### src/rtl/uart_boot_loader_if.sv
// Byte-stream input from the UART receiver and word-write port towards the
// data RAM, bundled so the loader and its environment share one definition.
interface uart_boot_loader_if #(
  parameter int unsigned XLEN     = 32,
  parameter int unsigned ADDR_LEN = 14
);
  logic                  rx_valid;
  logic [7:0]            rx_byte;
  logic                  ram_wr_en;
  logic [ADDR_LEN-1:0]   ram_addr;
  logic [XLEN-1:0]       ram_wr_data;
  logic [XLEN/8-1:0]     ram_we;

  // Loader side: consumes UART bytes, drives the RAM write port.
  modport master (
    input  rx_valid,
    input  rx_byte,
    output ram_wr_en,
    output ram_addr,
    output ram_wr_data,
    output ram_we
  );

  // Environment side: UART receiver plus RAM.
  modport slave (
    output rx_valid,
    output rx_byte,
    input  ram_wr_en,
    input  ram_addr,
    input  ram_wr_data,
    input  ram_we
  );
endinterface

### src/rtl/uart_boot_loader.sv
// Software-upgrade loader. Receives SYNC, LEN_LO, LEN_HI, LEN*4 data bytes and
// an 8-bit additive checksum, packs data little-endian into 32-bit words and
// writes them to RAM from word address 0. during_sw_upgrade keeps the core in
// reset from the request until the host releases upgrade mode.
// The 16-bit length field limits ADDR_LEN to at most 15.
module uart_boot_loader #(
  parameter int unsigned XLEN        = 32,
  parameter int unsigned ADDR_LEN    = 14,
  parameter int unsigned TIMEOUT_CYC = 5000000,
  parameter logic [7:0]  SYNC_BYTE   = 8'hA5
) (
  input  logic                clk,
  input  logic                rst,
  input  logic                upgrade_req_b,
  uart_boot_loader_if.master  bus,
  output logic                during_sw_upgrade,
  output logic                done,
  output logic                err
);

  localparam int unsigned TW      = (TIMEOUT_CYC > 1) ? $clog2(TIMEOUT_CYC) : 1;
  localparam int unsigned LEN_MAX = 1 << ADDR_LEN;

  typedef enum logic [2:0] {
    ST_IDLE,
    ST_SYNC,
    ST_LEN0,
    ST_LEN1,
    ST_DATA,
    ST_CSUM,
    ST_DONE,
    ST_ERR
  } state_t;

  state_t              state_q;
  logic                req_s1_q;
  logic                req_s2_q;
  logic                during_q;
  logic                done_q;
  logic                err_q;
  logic                wr_en_q;
  logic [ADDR_LEN-1:0] addr_q;
  logic [XLEN-1:0]     wr_data_q;
  logic [XLEN/8-1:0]   we_q;
  logic [7:0]          len_lo_q;
  logic [ADDR_LEN:0]   len_q;
  logic [ADDR_LEN-1:0] word_idx_q;
  logic [1:0]          lane_q;
  logic [XLEN-9:0]     word_q;
  logic [7:0]          csum_q;
  logic [TW-1:0]       tmo_q;

  logic [15:0]         len_d;
  logic [ADDR_LEN:0]   idx_next_d;
  logic [XLEN-1:0]     word_d;
  logic                req_active_d;

  // Combinational helpers for the frame FSM.
  always_comb begin
    len_d        = {bus.rx_byte, len_lo_q};
    idx_next_d   = {1'b0, word_idx_q} + (ADDR_LEN+1)'(1);
    word_d       = {bus.rx_byte, word_q};
    req_active_d = ~req_s2_q;
  end

  // Request synchroniser, frame FSM and all registered outputs.
  always_ff @(posedge clk) begin
    if (rst) begin
      state_q    <= ST_IDLE;
      req_s1_q   <= 1'b1;
      req_s2_q   <= 1'b1;
      during_q   <= 1'b0;
      done_q     <= 1'b0;
      err_q      <= 1'b0;
      wr_en_q    <= 1'b0;
      addr_q     <= '0;
      wr_data_q  <= '0;
      we_q       <= '0;
      len_lo_q   <= '0;
      len_q      <= '0;
      word_idx_q <= '0;
      lane_q     <= '0;
      word_q     <= '0;
      csum_q     <= '0;
      tmo_q      <= '0;
    end else begin
      req_s1_q <= upgrade_req_b;
      req_s2_q <= req_s1_q;
      // The write strobe is a single-cycle pulse; an already-issued strobe is
      // visible for its cycle regardless of an abort taken on the next edge.
      wr_en_q  <= 1'b0;
      we_q     <= '0;

      case (state_q)
        ST_IDLE: begin
          if (req_active_d) begin
            state_q    <= ST_SYNC;
            during_q   <= 1'b1;
            csum_q     <= '0;
            word_idx_q <= '0;
            lane_q     <= '0;
            tmo_q      <= '0;
          end
        end

        ST_DONE, ST_ERR: begin
          if (!req_active_d) begin
            state_q  <= ST_IDLE;
            done_q   <= 1'b0;
            err_q    <= 1'b0;
            during_q <= 1'b0;
          end
        end

        default: begin
          // Abort has priority over a byte arriving in the same cycle.
          if (!req_active_d) begin
            state_q  <= ST_IDLE;
            during_q <= 1'b0;
          end else if (bus.rx_valid) begin
            tmo_q <= '0;
            case (state_q)
              ST_SYNC: begin
                if (bus.rx_byte == SYNC_BYTE) state_q <= ST_LEN0;
              end
              ST_LEN0: begin
                len_lo_q <= bus.rx_byte;
                state_q  <= ST_LEN1;
              end
              ST_LEN1: begin
                len_q <= len_d[ADDR_LEN:0];
                if (32'(len_d) > LEN_MAX) begin
                  state_q <= ST_ERR;
                  err_q   <= 1'b1;
                end else if (len_d == '0) begin
                  state_q <= ST_CSUM;
                end else begin
                  state_q <= ST_DATA;
                end
              end
              ST_DATA: begin
                csum_q <= csum_q + bus.rx_byte;
                lane_q <= lane_q + 2'd1;
                case (lane_q)
                  2'd0: word_q[7:0]   <= bus.rx_byte;
                  2'd1: word_q[15:8]  <= bus.rx_byte;
                  2'd2: word_q[23:16] <= bus.rx_byte;
                  default: begin
                    wr_en_q    <= 1'b1;
                    we_q       <= '1;
                    wr_data_q  <= word_d;
                    addr_q     <= word_idx_q;
                    word_idx_q <= idx_next_d[ADDR_LEN-1:0];
                    if (idx_next_d == len_q) state_q <= ST_CSUM;
                  end
                endcase
              end
              ST_CSUM: begin
                if (bus.rx_byte == csum_q) begin
                  state_q <= ST_DONE;
                  done_q  <= 1'b1;
                end else begin
                  state_q <= ST_ERR;
                  err_q   <= 1'b1;
                end
              end
              default: ;
            endcase
          end else if (state_q != ST_SYNC) begin
            if (tmo_q == TW'(TIMEOUT_CYC - 1)) begin
              state_q <= ST_ERR;
              err_q   <= 1'b1;
            end else begin
              tmo_q <= tmo_q + TW'(1);
            end
          end
        end
      endcase
    end
  end

  assign during_sw_upgrade = during_q;
  assign done              = done_q;
  assign err               = err_q;
  assign bus.ram_wr_en     = wr_en_q;
  assign bus.ram_addr      = addr_q;
  assign bus.ram_wr_data   = wr_data_q;
  assign bus.ram_we        = we_q;

endmodule

### src/flat_wrapper.sv
// flat-port wrapper written by rule: the top's interface ports become plain ports
module uart_boot_loader_flat 
#(
  parameter int unsigned XLEN        = 32,
  parameter int unsigned ADDR_LEN    = 14,
  parameter int unsigned TIMEOUT_CYC = 5000000,
  parameter logic [7:0]  SYNC_BYTE   = 8'hA5
)
  (clk, rst, upgrade_req_b, during_sw_upgrade, done, err, bus_rx_valid, bus_rx_byte, bus_ram_wr_en, bus_ram_addr, bus_ram_wr_data, bus_ram_we);
  uart_boot_loader_if #(.XLEN(XLEN), .ADDR_LEN(ADDR_LEN)) bus_i ();
  input  logic clk;
  input  logic rst;
  input  logic upgrade_req_b;
  output logic during_sw_upgrade;
  output logic done;
  output logic err;
  input wire logic [$bits(bus_i.rx_valid)-1:0] bus_rx_valid;
  input wire logic [$bits(bus_i.rx_byte)-1:0] bus_rx_byte;
  output wire logic [$bits(bus_i.ram_wr_en)-1:0] bus_ram_wr_en;
  output wire logic [$bits(bus_i.ram_addr)-1:0] bus_ram_addr;
  output wire logic [$bits(bus_i.ram_wr_data)-1:0] bus_ram_wr_data;
  output wire logic [$bits(bus_i.ram_we)-1:0] bus_ram_we;
  assign bus_i.rx_valid = bus_rx_valid;
  assign bus_i.rx_byte = bus_rx_byte;
  assign bus_ram_wr_en = bus_i.ram_wr_en;
  assign bus_ram_addr = bus_i.ram_addr;
  assign bus_ram_wr_data = bus_i.ram_wr_data;
  assign bus_ram_we = bus_i.ram_we;
  uart_boot_loader #(.XLEN(XLEN), .ADDR_LEN(ADDR_LEN), .TIMEOUT_CYC(TIMEOUT_CYC), .SYNC_BYTE(SYNC_BYTE)) u_core (.clk(clk), .rst(rst), .upgrade_req_b(upgrade_req_b), .bus(bus_i), .during_sw_upgrade(during_sw_upgrade), .done(done), .err(err));
endmodule
### config.mk
export PLATFORM = ihp-sg13g2
export DESIGN_NAME = uart_boot_loader_flat
export DESIGN_NICKNAME = d
export VERILOG_FILES = /design/src/rtl/uart_boot_loader_if.sv /design/src/rtl/uart_boot_loader.sv /design/src/flat_wrapper.sv
export SDC_FILE = /design/constraint.sdc
export NUM_CORES = 1
export LEC_CHECK = 0
export BUFFER_PORTS_ARGS = -buffer_cell sg13g2_buf_2
export CORE_MARGIN = 25
export CORE_UTILIZATION = 55
export DETAILED_ROUTE_END_ITERATION = 10
export PLACE_DENSITY = 0.76
export SLEW_MARGIN = 10
export SYNTH_ARGS = -nofsm -noshare
export SYNTH_HDL_FRONTEND = slang
export SYNTH_SLANG_ARGS = --single-unit
### constraint.sdc
create_clock -name clk -period 2 [get_ports clk]
set_input_delay 0.4 -clock clk [delete_from_list [all_inputs] [get_ports clk]]
set_output_delay 0.4 -clock clk [all_outputs]
set_load 0.005 [all_outputs]
### ihp-sg13g2_excerpts/config.mk
# From ihp-sg13g2/config.mk (excerpt)
# A value set with ?= is a default, which the design's own settings replace.
export DONT_USE_CELLS += \
sg13g2_lgcp_1 \
sg13g2_sighold \
sg13g2_slgcp_1 \
sg13g2_dfrbp_2
export IO_PLACER_V ?= Metal2
export IO_PLACER_H ?= Metal3
export CORE_MARGIN ?= 17.5
export PLACE_DENSITY ?= 0.65
export MIN_ROUTING_LAYER    ?= Metal2
export MAX_ROUTING_LAYER    ?= Metal5
### ihp-sg13g2_excerpts/tech.lef
# From ihp-sg13g2/lef/sg13g2_tech.lef (excerpt)
LAYER Metal2
  TYPE ROUTING ;
  DIRECTION VERTICAL ;
  PITCH 0.48 ;
  WIDTH 0.20 ;
END Metal2
LAYER Metal3
  TYPE ROUTING ;
  DIRECTION HORIZONTAL ;
  PITCH 0.42 ;
  WIDTH 0.20 ;
END Metal3
LAYER Metal4
  TYPE ROUTING ;
  DIRECTION VERTICAL ;
  PITCH 0.48 ;
  WIDTH 0.20 ;
END Metal4
LAYER Metal5
  TYPE ROUTING ;
  DIRECTION HORIZONTAL ;
  PITCH 0.42 ;
  WIDTH 0.20 ;
END Metal5
# From ihp-sg13g2/lef/sg13g2_stdcell.lef (excerpt)
SITE CoreSite
  CLASS CORE ;
  SIZE 0.48 BY 3.78 ;
END CoreSite
### ihp-sg13g2_excerpts/setRC.tcl
# From ihp-sg13g2/setRC.tcl (excerpt)
# kohm/um and pF/um, for estimates until the routed wires are extracted.
set_layer_rc -layer Metal2 -resistance 2.53519E-03 -capacitance 1.69121E-04
set_layer_rc -layer Metal3 -resistance 1.54329E-03 -capacitance 1.82832E-04
set_layer_rc -layer Metal4 -resistance 6.31424E-04 -capacitance 1.66454E-04
set_layer_rc -layer Metal5 -resistance 6.84051E-04 -capacitance 8.57431E-05
set_wire_rc -signal -resistance 2.07259E-03 -capacitance 1.73072E-04
set_wire_rc -clock -resistance 2.48603E-03 -capacitance 1.44812E-04
### ihp-sg13g2_excerpts/cells.lib
/* Parts of the Liberty data used for synthesis and timing (excerpt, values as in the source).
   Cells: for some kinds of gate, the type with the most total area after synthesis. Some cells of
   the worst setup path after synthesis are included. Delay tables are given for some arcs of that
   path, cut to the rows and columns near its slews and loads. Of an arc's conditions, only those
   that set its delay on the path are kept. Further tables are examples, with their first few index
   points only. Other cells, attributes and tables are omitted. */
/* ihp-sg13g2/lib/sg13g2_stdcell_typ_1p20V_25C.lib */
library (sg13g2_stdcell_typ_1p20V_25C) {
  delay_model : table_lookup;
  capacitive_load_unit (1,pf);
  leakage_power_unit : "1pW";
  time_unit : "1ns";
  voltage_unit : "1V";
  nom_temperature : 25;
  nom_voltage : 1.2;
  operating_conditions (sg13g2_stdcell_typ_1p20V_25C) {
    process : 1;
    temperature : 25;
    voltage : 1.2;
  }
  lu_table_template (TIMING_DELAY_7x7ds1) {
    variable_1 : input_net_transition;
    variable_2 : total_output_net_capacitance;
  }
  power_lut_template (passive_POWER_7x1ds1) {
    variable_1 : input_transition_time;
  }
  cell (sg13g2_a21oi_1) {
    area : 9.072;
    cell_leakage_power : 114.477;
    pin (Y) {
      direction : "output";
      function : "!((A1*A2)+B1)";
      max_capacitance : 0.3;
    }
    pin (A1) {
      direction : "input";
      capacitance : 0.00301392;
      rise_capacitance : 0.00298592;
      fall_capacitance : 0.00304192;
    }
    pin (A2) {
      direction : "input";
      capacitance : 0.00304949;
      rise_capacitance : 0.00309582;
      fall_capacitance : 0.00300316;
    }
    pin (B1) {
      direction : "input";
      capacitance : 0.00287829;
      rise_capacitance : 0.0029488;
      fall_capacitance : 0.00280779;
    }
  }
  cell (sg13g2_a221oi_1) {
    area : 14.5152;
    pin (Y) {
      direction : "output";
      function : "!((A1*A2)+(B1*B2)+C1)";
      max_capacitance : 0.3;
      timing () {
        related_pin : "A2";
        timing_sense : negative_unate;
        timing_type : combinational;
        when : "(A1 * B1 * !B2 * !C1)";
        cell_rise (TIMING_DELAY_7x7ds1) {
          index_1 ("0.0966, 0.174");
          index_2 ("0.001, 0.0234, 0.039");
          values ( \
            "0.148888, 0.349803, 0.48724", \
            "0.16945, 0.373222, 0.510878" \
          );
        }
      }
    }
    pin (A1) {
      direction : "input";
      capacitance : 0.00296655;
      rise_capacitance : 0.00294125;
      fall_capacitance : 0.00299185;
    }
    pin (A2) {
      direction : "input";
      capacitance : 0.00300247;
      rise_capacitance : 0.00305076;
      fall_capacitance : 0.00295419;
    }
    pin (B1) {
      direction : "input";
      capacitance : 0.00292453;
      rise_capacitance : 0.00291621;
      fall_capacitance : 0.00293285;
    }
    pin (B2) {
      direction : "input";
      capacitance : 0.00302059;
      rise_capacitance : 0.00308525;
      fall_capacitance : 0.00295594;
    }
    pin (C1) {
      direction : "input";
      capacitance : 0.0028559;
      rise_capacitance : 0.00293337;
      fall_capacitance : 0.00277843;
    }
  }
  cell (sg13g2_and4_1) {
    area : 14.5152;
    pin (X) {
      direction : "output";
      function : "(A*B*C*D)";
      max_capacitance : 0.3;
      timing () {
        related_pin : "B";
        timing_sense : positive_unate;
        timing_type : combinational;
        cell_rise (TIMING_DELAY_7x7ds1) {
          index_1 ("0.0966, 0.174");
          index_2 ("0.001, 0.0234, 0.039");
          values ( \
            "0.157046, 0.240545, 0.285983", \
            "0.18056, 0.26552, 0.311143" \
          );
        }
      }
    }
    pin (A) {
      direction : "input";
      capacitance : 0.00236977;
      rise_capacitance : 0.0023564;
      fall_capacitance : 0.00238314;
    }
    pin (B) {
      direction : "input";
      capacitance : 0.00249579;
      rise_capacitance : 0.00253026;
      fall_capacitance : 0.00246131;
    }
    pin (C) {
      direction : "input";
      capacitance : 0.00249119;
      rise_capacitance : 0.00253497;
      fall_capacitance : 0.00244741;
    }
    pin (D) {
      direction : "input";
      capacitance : 0.00249915;
      rise_capacitance : 0.00255237;
      fall_capacitance : 0.00244592;
    }
  }
  cell (sg13g2_buf_4) {
    area : 14.5152;
    pin (X) {
      direction : "output";
      function : "A";
      max_capacitance : 1.2;
      timing () {
        related_pin : "A";
        timing_sense : positive_unate;
        timing_type : combinational;
        cell_rise (TIMING_DELAY_7x7ds1) {
          index_1 ("0.0186, 0.0966, 0.174");
          index_2 ("0.001, 0.0936");
          values ( \
            "0.0708627, 0.146472", \
            "0.112562, 0.189354", \
            "0.142069, 0.221334" \
          );
        }
      }
    }
    pin (A) {
      direction : "input";
      capacitance : 0.00370215;
      rise_capacitance : 0.0038592;
      fall_capacitance : 0.00354511;
    }
  }
  cell (sg13g2_dfrbpq_1) {
    area : 48.9888;
    cell_leakage_power : 510.516;
    pin (Q) {
      direction : "output";
      function : "IQ";
      max_capacitance : 0.3;
    }
    pin (CLK) {
      direction : "input";
      capacitance : 0.00276968;
      rise_capacitance : 0.00296935;
      fall_capacitance : 0.00253673;
      internal_power () {
        rise_power (passive_POWER_7x1ds1) {
          index_1 ("0.0186, 0.0966, 0.174");
          values ( \
            "0.0110468, 0.0106605, 0.0106869" \
          );
        }
      }
    }
    pin (D) {
      direction : "input";
      capacitance : 0.00141962;
      rise_capacitance : 0.00140953;
      fall_capacitance : 0.00142972;
    }
    pin (RESET_B) {
      direction : "input";
      capacitance : 0.00508666;
      rise_capacitance : 0.00509659;
      fall_capacitance : 0.00507838;
    }
    ff (IQ,IQN) {
      clear : "RESET_B'";
      clocked_on : "CLK";
      next_state : "D";
    }
  }
  cell (sg13g2_mux2_1) {
    area : 18.144;
    pin (X) {
      direction : "output";
      function : "(!S*A0)+(S*A1)";
      max_capacitance : 0.3;
      timing () {
        related_pin : "S";
        timing_sense : negative_unate;
        timing_type : combinational;
        when : "(A0 * !A1)";
        cell_fall (TIMING_DELAY_7x7ds1) {
          index_1 ("0.0186, 0.0966");
          index_2 ("0.001, 0.0234, 0.039");
          values ( \
            "0.138607, 0.204684, 0.240811", \
            "0.171992, 0.237997, 0.274246" \
          );
        }
      }
    }
    pin (A0) {
      direction : "input";
      capacitance : 0.00278055;
      rise_capacitance : 0.00282301;
      fall_capacitance : 0.00273808;
    }
    pin (A1) {
      direction : "input";
      capacitance : 0.00288461;
      rise_capacitance : 0.0029269;
      fall_capacitance : 0.00284232;
    }
    pin (S) {
      direction : "input";
      capacitance : 0.00505031;
      rise_capacitance : 0.00509659;
      fall_capacitance : 0.00500403;
    }
  }
  cell (sg13g2_nand2_1) {
    area : 7.2576;
    cell_leakage_power : 81.2456;
    pin (Y) {
      direction : "output";
      function : "!(A*B)";
      max_capacitance : 0.3;
    }
    pin (A) {
      direction : "input";
      capacitance : 0.00288593;
      rise_capacitance : 0.00292764;
      fall_capacitance : 0.00284422;
    }
    pin (B) {
      direction : "input";
      capacitance : 0.00297812;
      rise_capacitance : 0.00309603;
      fall_capacitance : 0.0028602;
    }
  }
  cell (sg13g2_nand4_1) {
    area : 10.8864;
    pin (Y) {
      direction : "output";
      function : "!(A*B*C*D)";
      max_capacitance : 0.3;
      timing () {
        related_pin : "C";
        timing_sense : negative_unate;
        timing_type : combinational;
        cell_fall (TIMING_DELAY_7x7ds1) {
          index_1 ("0.0186, 0.0966");
          index_2 ("0.001, 0.0234, 0.039");
          values ( \
            "0.0791897, 0.257114, 0.379621", \
            "0.10484, 0.287102, 0.410026" \
          );
        }
      }
    }
    pin (A) {
      direction : "input";
      capacitance : 0.00287103;
      rise_capacitance : 0.00290247;
      fall_capacitance : 0.00283958;
    }
    pin (B) {
      direction : "input";
      capacitance : 0.00301034;
      rise_capacitance : 0.00310698;
      fall_capacitance : 0.00291369;
    }
    pin (C) {
      direction : "input";
      capacitance : 0.00302907;
      rise_capacitance : 0.00313842;
      fall_capacitance : 0.00291972;
    }
    pin (D) {
      direction : "input";
      capacitance : 0.00299934;
      rise_capacitance : 0.00312127;
      fall_capacitance : 0.00287742;
    }
  }
  cell (sg13g2_nor3_2) {
    area : 16.3296;
    pin (Y) {
      direction : "output";
      function : "!(A+B+C)";
      max_capacitance : 0.6;
      timing () {
        related_pin : "C";
        timing_sense : negative_unate;
        timing_type : combinational;
        cell_rise (TIMING_DELAY_7x7ds1) {
          index_1 ("0.0966, 0.174, 0.3294, 0.6408");
          index_2 ("0.001, 0.0468");
          values ( \
            "0.0695274, 0.282839", \
            "0.0837911, 0.313448", \
            "0.103388, 0.372808", \
            "0.131708, 0.469908" \
          );
        }
      }
    }
    pin (A) {
      direction : "input";
      capacitance : 0.00575969;
      rise_capacitance : 0.00569391;
      fall_capacitance : 0.00582547;
    }
    pin (B) {
      direction : "input";
      capacitance : 0.0057518;
      rise_capacitance : 0.00575015;
      fall_capacitance : 0.00575344;
    }
    pin (C) {
      direction : "input";
      capacitance : 0.00557185;
      rise_capacitance : 0.00574315;
      fall_capacitance : 0.00540054;
    }
  }
}
* Word level (Yosys, flattened, before mapping)
Cells that the tools add are included.
** Storage, ports and cells
- Flip-flop bits (word level) :: 153
- Bits of input ports :: 12
- Output and inout bits :: 54
- Word-level logic and storage cells :: 142
** Operators by class
- Add/sub/neg operators :: 4
- Order comparisons :: 1
- Equality and inequality tests :: 26
- Mux-type cells :: 54
- Bitwise logic cells :: 7
- Reduce and logical (&&, ||, !) cells :: 31
** Operators by type and width (number)
- 23-bit two-way mux :: 5
- 14-bit two-way mux :: 5
- 23-bit one-hot mux with 2 select lines :: 1
- 8-bit two-way mux :: 4
- 3-bit two-way mux :: 10
- 14-bit one-hot mux with 2 select lines :: 1
- 5-bit AND reduction :: 5
- 23-bit by 1-bit adder with 23-bit output (second input constant) :: 1
- 23-bit equality test (second input constant) :: 1
- 16-bit by 15-bit greater-than comparator with 1-bit output (second input constant) :: 1
- 16-bit logical NOT :: 1
- 1-bit two-way mux :: 16
- 8-bit one-hot mux with 2 select lines :: 1
- 4-bit AND reduction :: 4
- 8-bit AND reduction :: 2
- 14-bit by 1-bit adder with 15-bit output (second input constant) :: 1
- 15-bit equality test :: 1
- 3-bit one-hot mux with 5 select lines :: 1
- 3-bit equality test (second input constant) :: 4
- 2-bit nonzero test :: 6
- 5-bit by 2-bit inequality test with 1-bit output (second input constant) :: 2
- 3-bit nonzero test :: 3
- 8-bit adder :: 1
- 8-bit equality test :: 1
- other kinds (29) :: 45

* Depth between registers and ports, before layout
- Depth after elaboration :: 8
- Gate-level depth with buffers :: 11
- Mapped depth without buffers :: 8

* Least setup slack after synthesis
OpenSTA, ideal clock, no wires.
- Path kind :: register to register
- Start point :: register u_core.word_idx_q[2]
- End point :: register u_core.state_q[0]
- Library setup time :: 120 ps
- Data arrival time :: 1559 ps
- Data required time :: 1880 ps
- Path slack :: 321 ps
- Cell stages (with the launch flop) :: 11
- Buffers on the path :: 2
- Clock period less this slack :: 1679 ps
- Cells stage by stage :: dfrbpq_1 buf_4 nand4_1 nor3_2 and4_1 buf_2 mux2_1 a22oi_1 nand4_1 a221oi_1 nand2b_1
** Between the ends
- Cells in the longest elaborated chain, start to end :: 4
** Ends and longest elaborated chain
- from (decl) :: RTL line uart_boot_loader.sv:47 : logic [ADDR_LEN-1:0] word_idx_q;
- from (signal assigned) :: RTL line uart_boot_loader.sv:153 : word_idx_q <= idx_next_d[ADDR_LEN-1:0];
- 14-bit by 1-bit adder with 15-bit output :: RTL line uart_boot_loader.sv:61 : idx_next_d = {1'b0, word_idx_q} + (ADDR_LEN+1)'(1);
- 15-bit equality test :: RTL line uart_boot_loader.sv:154 : if (idx_next_d == len_q) state_q <= ST_CSUM;
- 5-bit by 2-bit inequality test with 1-bit output (no source line)
- 8-bit AND reduction (no source line)
- to (signal assigned) :: RTL line uart_boot_loader.sv:69 : state_q <= ST_IDLE;
- to (signal assigned) :: RTL line uart_boot_loader.sv:154
- to (signal assigned) :: RTL line uart_boot_loader.sv:160 : state_q <= ST_DONE;
- to (decl) :: RTL line uart_boot_loader.sv:35 : state_t state_q;
Every way passes these cells.
A chain may end at the register's enable or synchronous reset.

* Worst setup path after layout
- Start point :: register u_core.tmo_q[8]
- End point :: register u_core.state_q[0]
** Between the ends
- Cells in the longest elaborated chain, start to end :: 3
** Ends and longest elaborated chain
- from (decl) :: RTL line uart_boot_loader.sv:51 : logic [TW-1:0] tmo_q;
- from (signal assigned) :: RTL line uart_boot_loader.sv:174 : tmo_q <= tmo_q + TW'(1);
- 23-bit equality test :: RTL line uart_boot_loader.sv:170 : if (tmo_q == TW'(TIMEOUT_CYC - 1)) begin
- 4-bit nonzero test (no source line)
- 8-bit AND reduction (no source line)
- to (signal assigned) :: RTL line uart_boot_loader.sv:160
- to (signal assigned) :: RTL line uart_boot_loader.sv:163 : state_q <= ST_ERR;
- to (signal assigned) :: RTL line uart_boot_loader.sv:171 : state_q <= ST_ERR;
Every way passes these cells.

* The excerpt's cells in the synthesized netlist
** Instances and area
- dfrbpq_1 :: number 149, area of all instances 7299.3 sq um
- nand2_1 :: number 232, area of all instances 1683.8 sq um
- a21oi_1 :: number 126, area of all instances 1143.1 sq um
- nand4_1 :: number 19, area of all instances 206.8 sq um
- buf_4 :: number 8, area of all instances 116.1 sq um
- mux2_1 :: number 6, area of all instances 108.9 sq um
- a221oi_1 :: number 6, area of all instances 87.1 sq um
- and4_1 :: number 5, area of all instances 72.6 sq um
- nor3_2 :: number 2, area of all instances 32.7 sq um
- other types (25) :: number 362, area of all instances 3449.1 sq um
- all cells :: number 915, area of all instances 14199.4 sq um

* Cell delays on the worst setup path before layout
OpenSTA, ideal clock, no wires.
** Launch
- Path kind :: register to register
- Launch clock arrival :: 0.0000 ns
** Arcs
- dfrbpq_1 :: timing arc CLK -> Q, edges rise -> rise, input slew 0.0000 ns, fanout 1, output load 0.0039 pF, cell delay 0.1557 ns
- buf_4 :: timing arc A -> X, edges rise -> rise, input slew 0.0281 ns, fanout 6, output load 0.0204 pF, cell delay 0.0919 ns
- nand4_1 :: timing arc C -> Y, edges rise -> fall, input slew 0.0379 ns, fanout 4, output load 0.0167 pF, cell delay 0.2109 ns
- nor3_2 :: timing arc C -> Y, edges fall -> rise, input slew 0.2152 ns, fanout 5, output load 0.0148 pF, cell delay 0.1614 ns
- and4_1 :: timing arc B -> X, edges rise -> rise, input slew 0.1526 ns, fanout 1, output load 0.0027 pF, cell delay 0.1803 ns
- buf_2 :: timing arc A -> X, edges rise -> rise, input slew 0.0395 ns, fanout 6, output load 0.0225 pF, cell delay 0.0992 ns
- mux2_1 :: timing arc S -> X, edges rise -> fall, input slew 0.0574 ns, fanout 1, output load 0.0029 pF, cell delay 0.1608 ns
- a22oi_1 :: timing arc B1 -> Y, edges fall -> rise, input slew 0.0358 ns, fanout 1, output load 0.0031 pF, cell delay 0.0764 ns
- nand4_1 :: timing arc D -> Y, edges rise -> fall, input slew 0.0689 ns, fanout 3, output load 0.0088 pF, cell delay 0.1626 ns
- a221oi_1 :: timing arc A2 -> Y, edges fall -> rise, input slew 0.1394 ns, fanout 1, output load 0.0023 pF, cell delay 0.1718 ns
- nand2b_1 :: timing arc A_N -> Y, edges rise -> rise, input slew 0.1024 ns, fanout 1, output load 0.0014 pF, cell delay 0.0882 ns
** At the end point
- Data arrival time :: 1.5591 ns
- Data required time :: 1.8804 ns
- Path slack :: 0.3213 ns

==> results.sh <==
export IMPL_reg2reg_from="u_core.tmo_q[8]$_SDFFE_PP0P_"
export IMPL_h_tree_depth=5
export IMPL_fin_nets=1204
export IMPL_netlist_instances=915
export IMPL_r2r_setup_slack_ns=0.20
export IMPL_worst_r2r_endpoint="u_core.state_q[0]$_SDFFE_PP0P_"
export IMPL_setup_worst_path_start="u_core.tmo_q[8]$_SDFFE_PP0P_"
export IMPL_syn_area_per_cell_sq_um=15.5
export IMPL_clock_skew_ns=0.0187
export IMPL_hold_path_class="input pin to flop"
export IMPL_maxCapViolCount=0
export IMPL_power_leakage_nw=580
export IMPL_drv_fanout=1
export IMPL_die_h_um=211
export IMPL_synth_distinct_cells=34
export IMPL_drv_slew=0
export IMPL_num_rows=42
export IMPL_clk_latency_ns=0.38
export IMPL_cp_data_arrival_time_ns=2.04
export IMPL_cts_max_path_buffers=3
export IMPL_path_buf_inv=1
export IMPL_drt_metal2_wl_mm=15.0
export IMPL_timing_fmax_mhz=556
export IMPL_grtUsageTotal_pct=8.12
export IMPL_cp_endpoint="u_core.state_q[0]$_SDFFE_PP0P_"
export IMPL_numCtsBuffers=49
export IMPL_p_per_area_mw_per_mm2=442
export IMPL_path_cells="nand4_1, nor4_2, nand4_1, a221oi_1, buf_1, o21ai_1, a21o_1, a221oi_1, nand2b_1"
export IMPL_ant_nets=0
export IMPL_finalSetupViolations=0
export IMPL_dpl_hpwl_mm=20.5
export IMPL_layout_drive_gt1_share_pct=11.1
export IMPL_crit_type="flop to flop"
export IMPL_yosys_warnings=1
export IMPL_place_congestion=0.522
export IMPL_crit_family="compound AO/OA/AOI/OAI gates"
export IMPL_whs_ns=0.205
export IMPL_die_x_um=211
export IMPL_num_io_pins=66
export IMPL_dr_pass1_iters=5
export IMPL_drtIter0Drc=390
export IMPL_fin_cells=1201
export IMPL_rsz0062_at_grt="false"
export IMPL_outcome="complete, but fails checks"
export IMPL_grt_max_degree=17
export IMPL_grt_overflow=0
export IMPL_core_area_sq_mm=0.0254
export IMPL_num_tap_cells=0
export IMPL_slowest_delay_ns=0.25
export IMPL_wl_mm=26.8
export IMPL_ir_drop_mv=6.53
export IMPL_post_place_cells=1138
export IMPL_grt_pass1_wl_mm=43.0
export IMPL_fin_tns_setup_ns=0
export IMPL_num_vias=6729
export IMPL_via_per_inst=5.60
export IMPL_critPathSlowestCell="a221oi_1"
export IMPL_power_total_mw=7.71
export IMPL_synth_seq_area_share_pct=51.4
export IMPL_dieArea_sq_mm=0.0444
export IMPL_failed_checks="fanout limit"
export IMPL_netlist_area_sq_mm=0.0142
export IMPL_layout_setup_ws_ns=0.203
export IMPL_cts_tree="done"
export IMPL_crit_path_end_kind="flop"
export IMPL_hold_viol=0
export IMPL_critPathLaunchType="flop"
export IMPL_relSlewSlack_pct=84.2
export IMPL_wl_per_cell_um=22.4
export IMPL_cp_depth=9
export IMPL_drc=0
export IMPL_dp_slack_ns=0.0591
export IMPL_root_buffer="buf_8"
export IMPL_r2r_cells=9
export IMPL_cp_required_ns=2.24
export IMPL_port_buffers=65
export IMPL_cts_sinks=149
export IMPL_ys_ff_latch=149
export IMPL_start_util_pct=56.0
export IMPL_synth_flop_cell="dfrbpq_1"
export IMPL_clk_pin_slew_ns=0.03
export IMPL_wl_metal3_mm=10.7
export IMPL_post_route_period_util_pct=89.9
export IMPL_area_growth_pct=22.8
export IMPL_antenna_cells=0
export IMPL_crit_path_max_fanout=5
export IMPL_worst_slew_pin_slew_ns=0.396
export IMPL_grt_pass1_vias=6792
export IMPL_antenna_found_initial=0
export IMPL_min_period_ns=1.80
export IMPL_metal4_wirelength_mm=1.13
-- metal layers --
metal	track usage (%)	up-vias	part of all wire, %
Metal5	0	-	0.015
Metal4	0.206	2	4.2
Metal3	11.5	159	40
Metal2	21.9	2975	56
Metal1	-	3593	-
-- kinds of logic after synthesis --
family / share of synthesized area, %
and+or+nand+nor: 25.2
AOI/OAI and AO/OA: 12.1
DFF: 51.4
buffers and inverters: 5.64
xor gates and xnor gates: 4.80
muxes: 0.767
other: 0.0511
-- what timing repair did --
item                                    in CTS  in global routing
setup buffers                                0                  3
endpoints found under the setup margin       0                  2
gates resized for setup                      0                  1
hold endpoints to repair                     0                  0
hold buffers                                 0                  0
-- flip-flops by register name (all words and copies together) (netlist names), 2 cells and up --
register                flops
u_core.bus.ram_addr        14
u_core.bus.ram_wr_data     32
u_core.csum_q               8
u_core.lane_q               2
u_core.len_lo_q             8
u_core.len_q               15
u_core.state_q              3
u_core.tmo_q               23
u_core.word_idx_q          14
u_core.word_q              24
-- power breakdown --
part / total (mW) / internal [mW] / switching (mW)
Combinational: 0.239 / 0.0633 / 0.176
Clock: 3.41 / 2.39 / 1.03
Sequential: 4.06 / 4.05 / 0.00798
Total: 7.71 / 6.50 / 1.21
-- layout make-up --
cell class | count | area (sq um)
clock buffers | 49 | 1500
clock inverters | 11 | 59.9
fillers | 1266 | 7930
inverters | 23 | 131
multi-input cells | 666 | 6100
flip-flops and latches | 149 | 7300
tie cells | 149 | 1080
repair buffers | 154 | 1270
-- per-stage QoR --
step	area [sq um]	util [%]
4_1_cts	17400	68.6
3_3_place_gp	15800	62.4
2_1_floorplan	15300	-
6_report	17400	68.7
3_5_place_dp	15800	62.4
5_1_grt	17400	68.7
-- cell usage in the layout, fill, tap and decap left out, types with 24 or more instances in the layout --
| cell | synthesis | final |
|---|---|---|
| a21oi_1 | 126 | 126 |
| buf_1 | 59 | 80 |
| buf_2 | 6 | 73 |
| buf_8 | 3 | 34 |
| dfrbpq_1 | 149 | 149 |
| inv_1 | 22 | 33 |
| nand2_1 | 232 | 232 |
| nor2_1 | 60 | 60 |
| o21ai_1 | 42 | 42 |
| tiehi | 1 | 149 |
| xnor2_1 | 24 | 24 |
-- worst min path at each step --
stage	from	end	slack (ns)	depth (start not counted)
after CTS	upgrade_req_b	u_core.req_s1_q$_SDFF_PP1_	0.19	2
after detailed placement	u_core.req_s1_q$_SDFF_PP1_	u_core.req_s2_q$_SDFF_PP1_	0.27	1
after global placement	u_core.req_s1_q$_SDFF_PP1_	u_core.req_s2_q$_SDFF_PP1_	0.27	1
after floorplan	u_core.req_s1_q$_SDFF_PP1_	u_core.req_s2_q$_SDFF_PP1_	0.27	1
final	upgrade_req_b	u_core.req_s1_q$_SDFF_PP1_	0.20	2
after global routing	upgrade_req_b	u_core.req_s1_q$_SDFF_PP1_	0.20	2
-- cell usage after synthesis (8+ instances only) --
cell type  instances  share of area, %
dfrbpq_1         149                51
inv_1             22              0.84
nor3_1            19               1.2
nand2_1          232                12
xnor2_1           24               2.5
or2_1             10              0.64
nor4_1            12              0.92
o21ai_1           42               2.7
xor2_1            23               2.4
nand4_1           19               1.5
nor2b_1           11              0.70
buf_4              8              0.82
nand2b_1          11              0.70
nand3_1           20               1.3
nor2_1            60               3.1
buf_1             59               3.0
a21oi_1          126               8.1
Power figures use the tool's default switching activity.
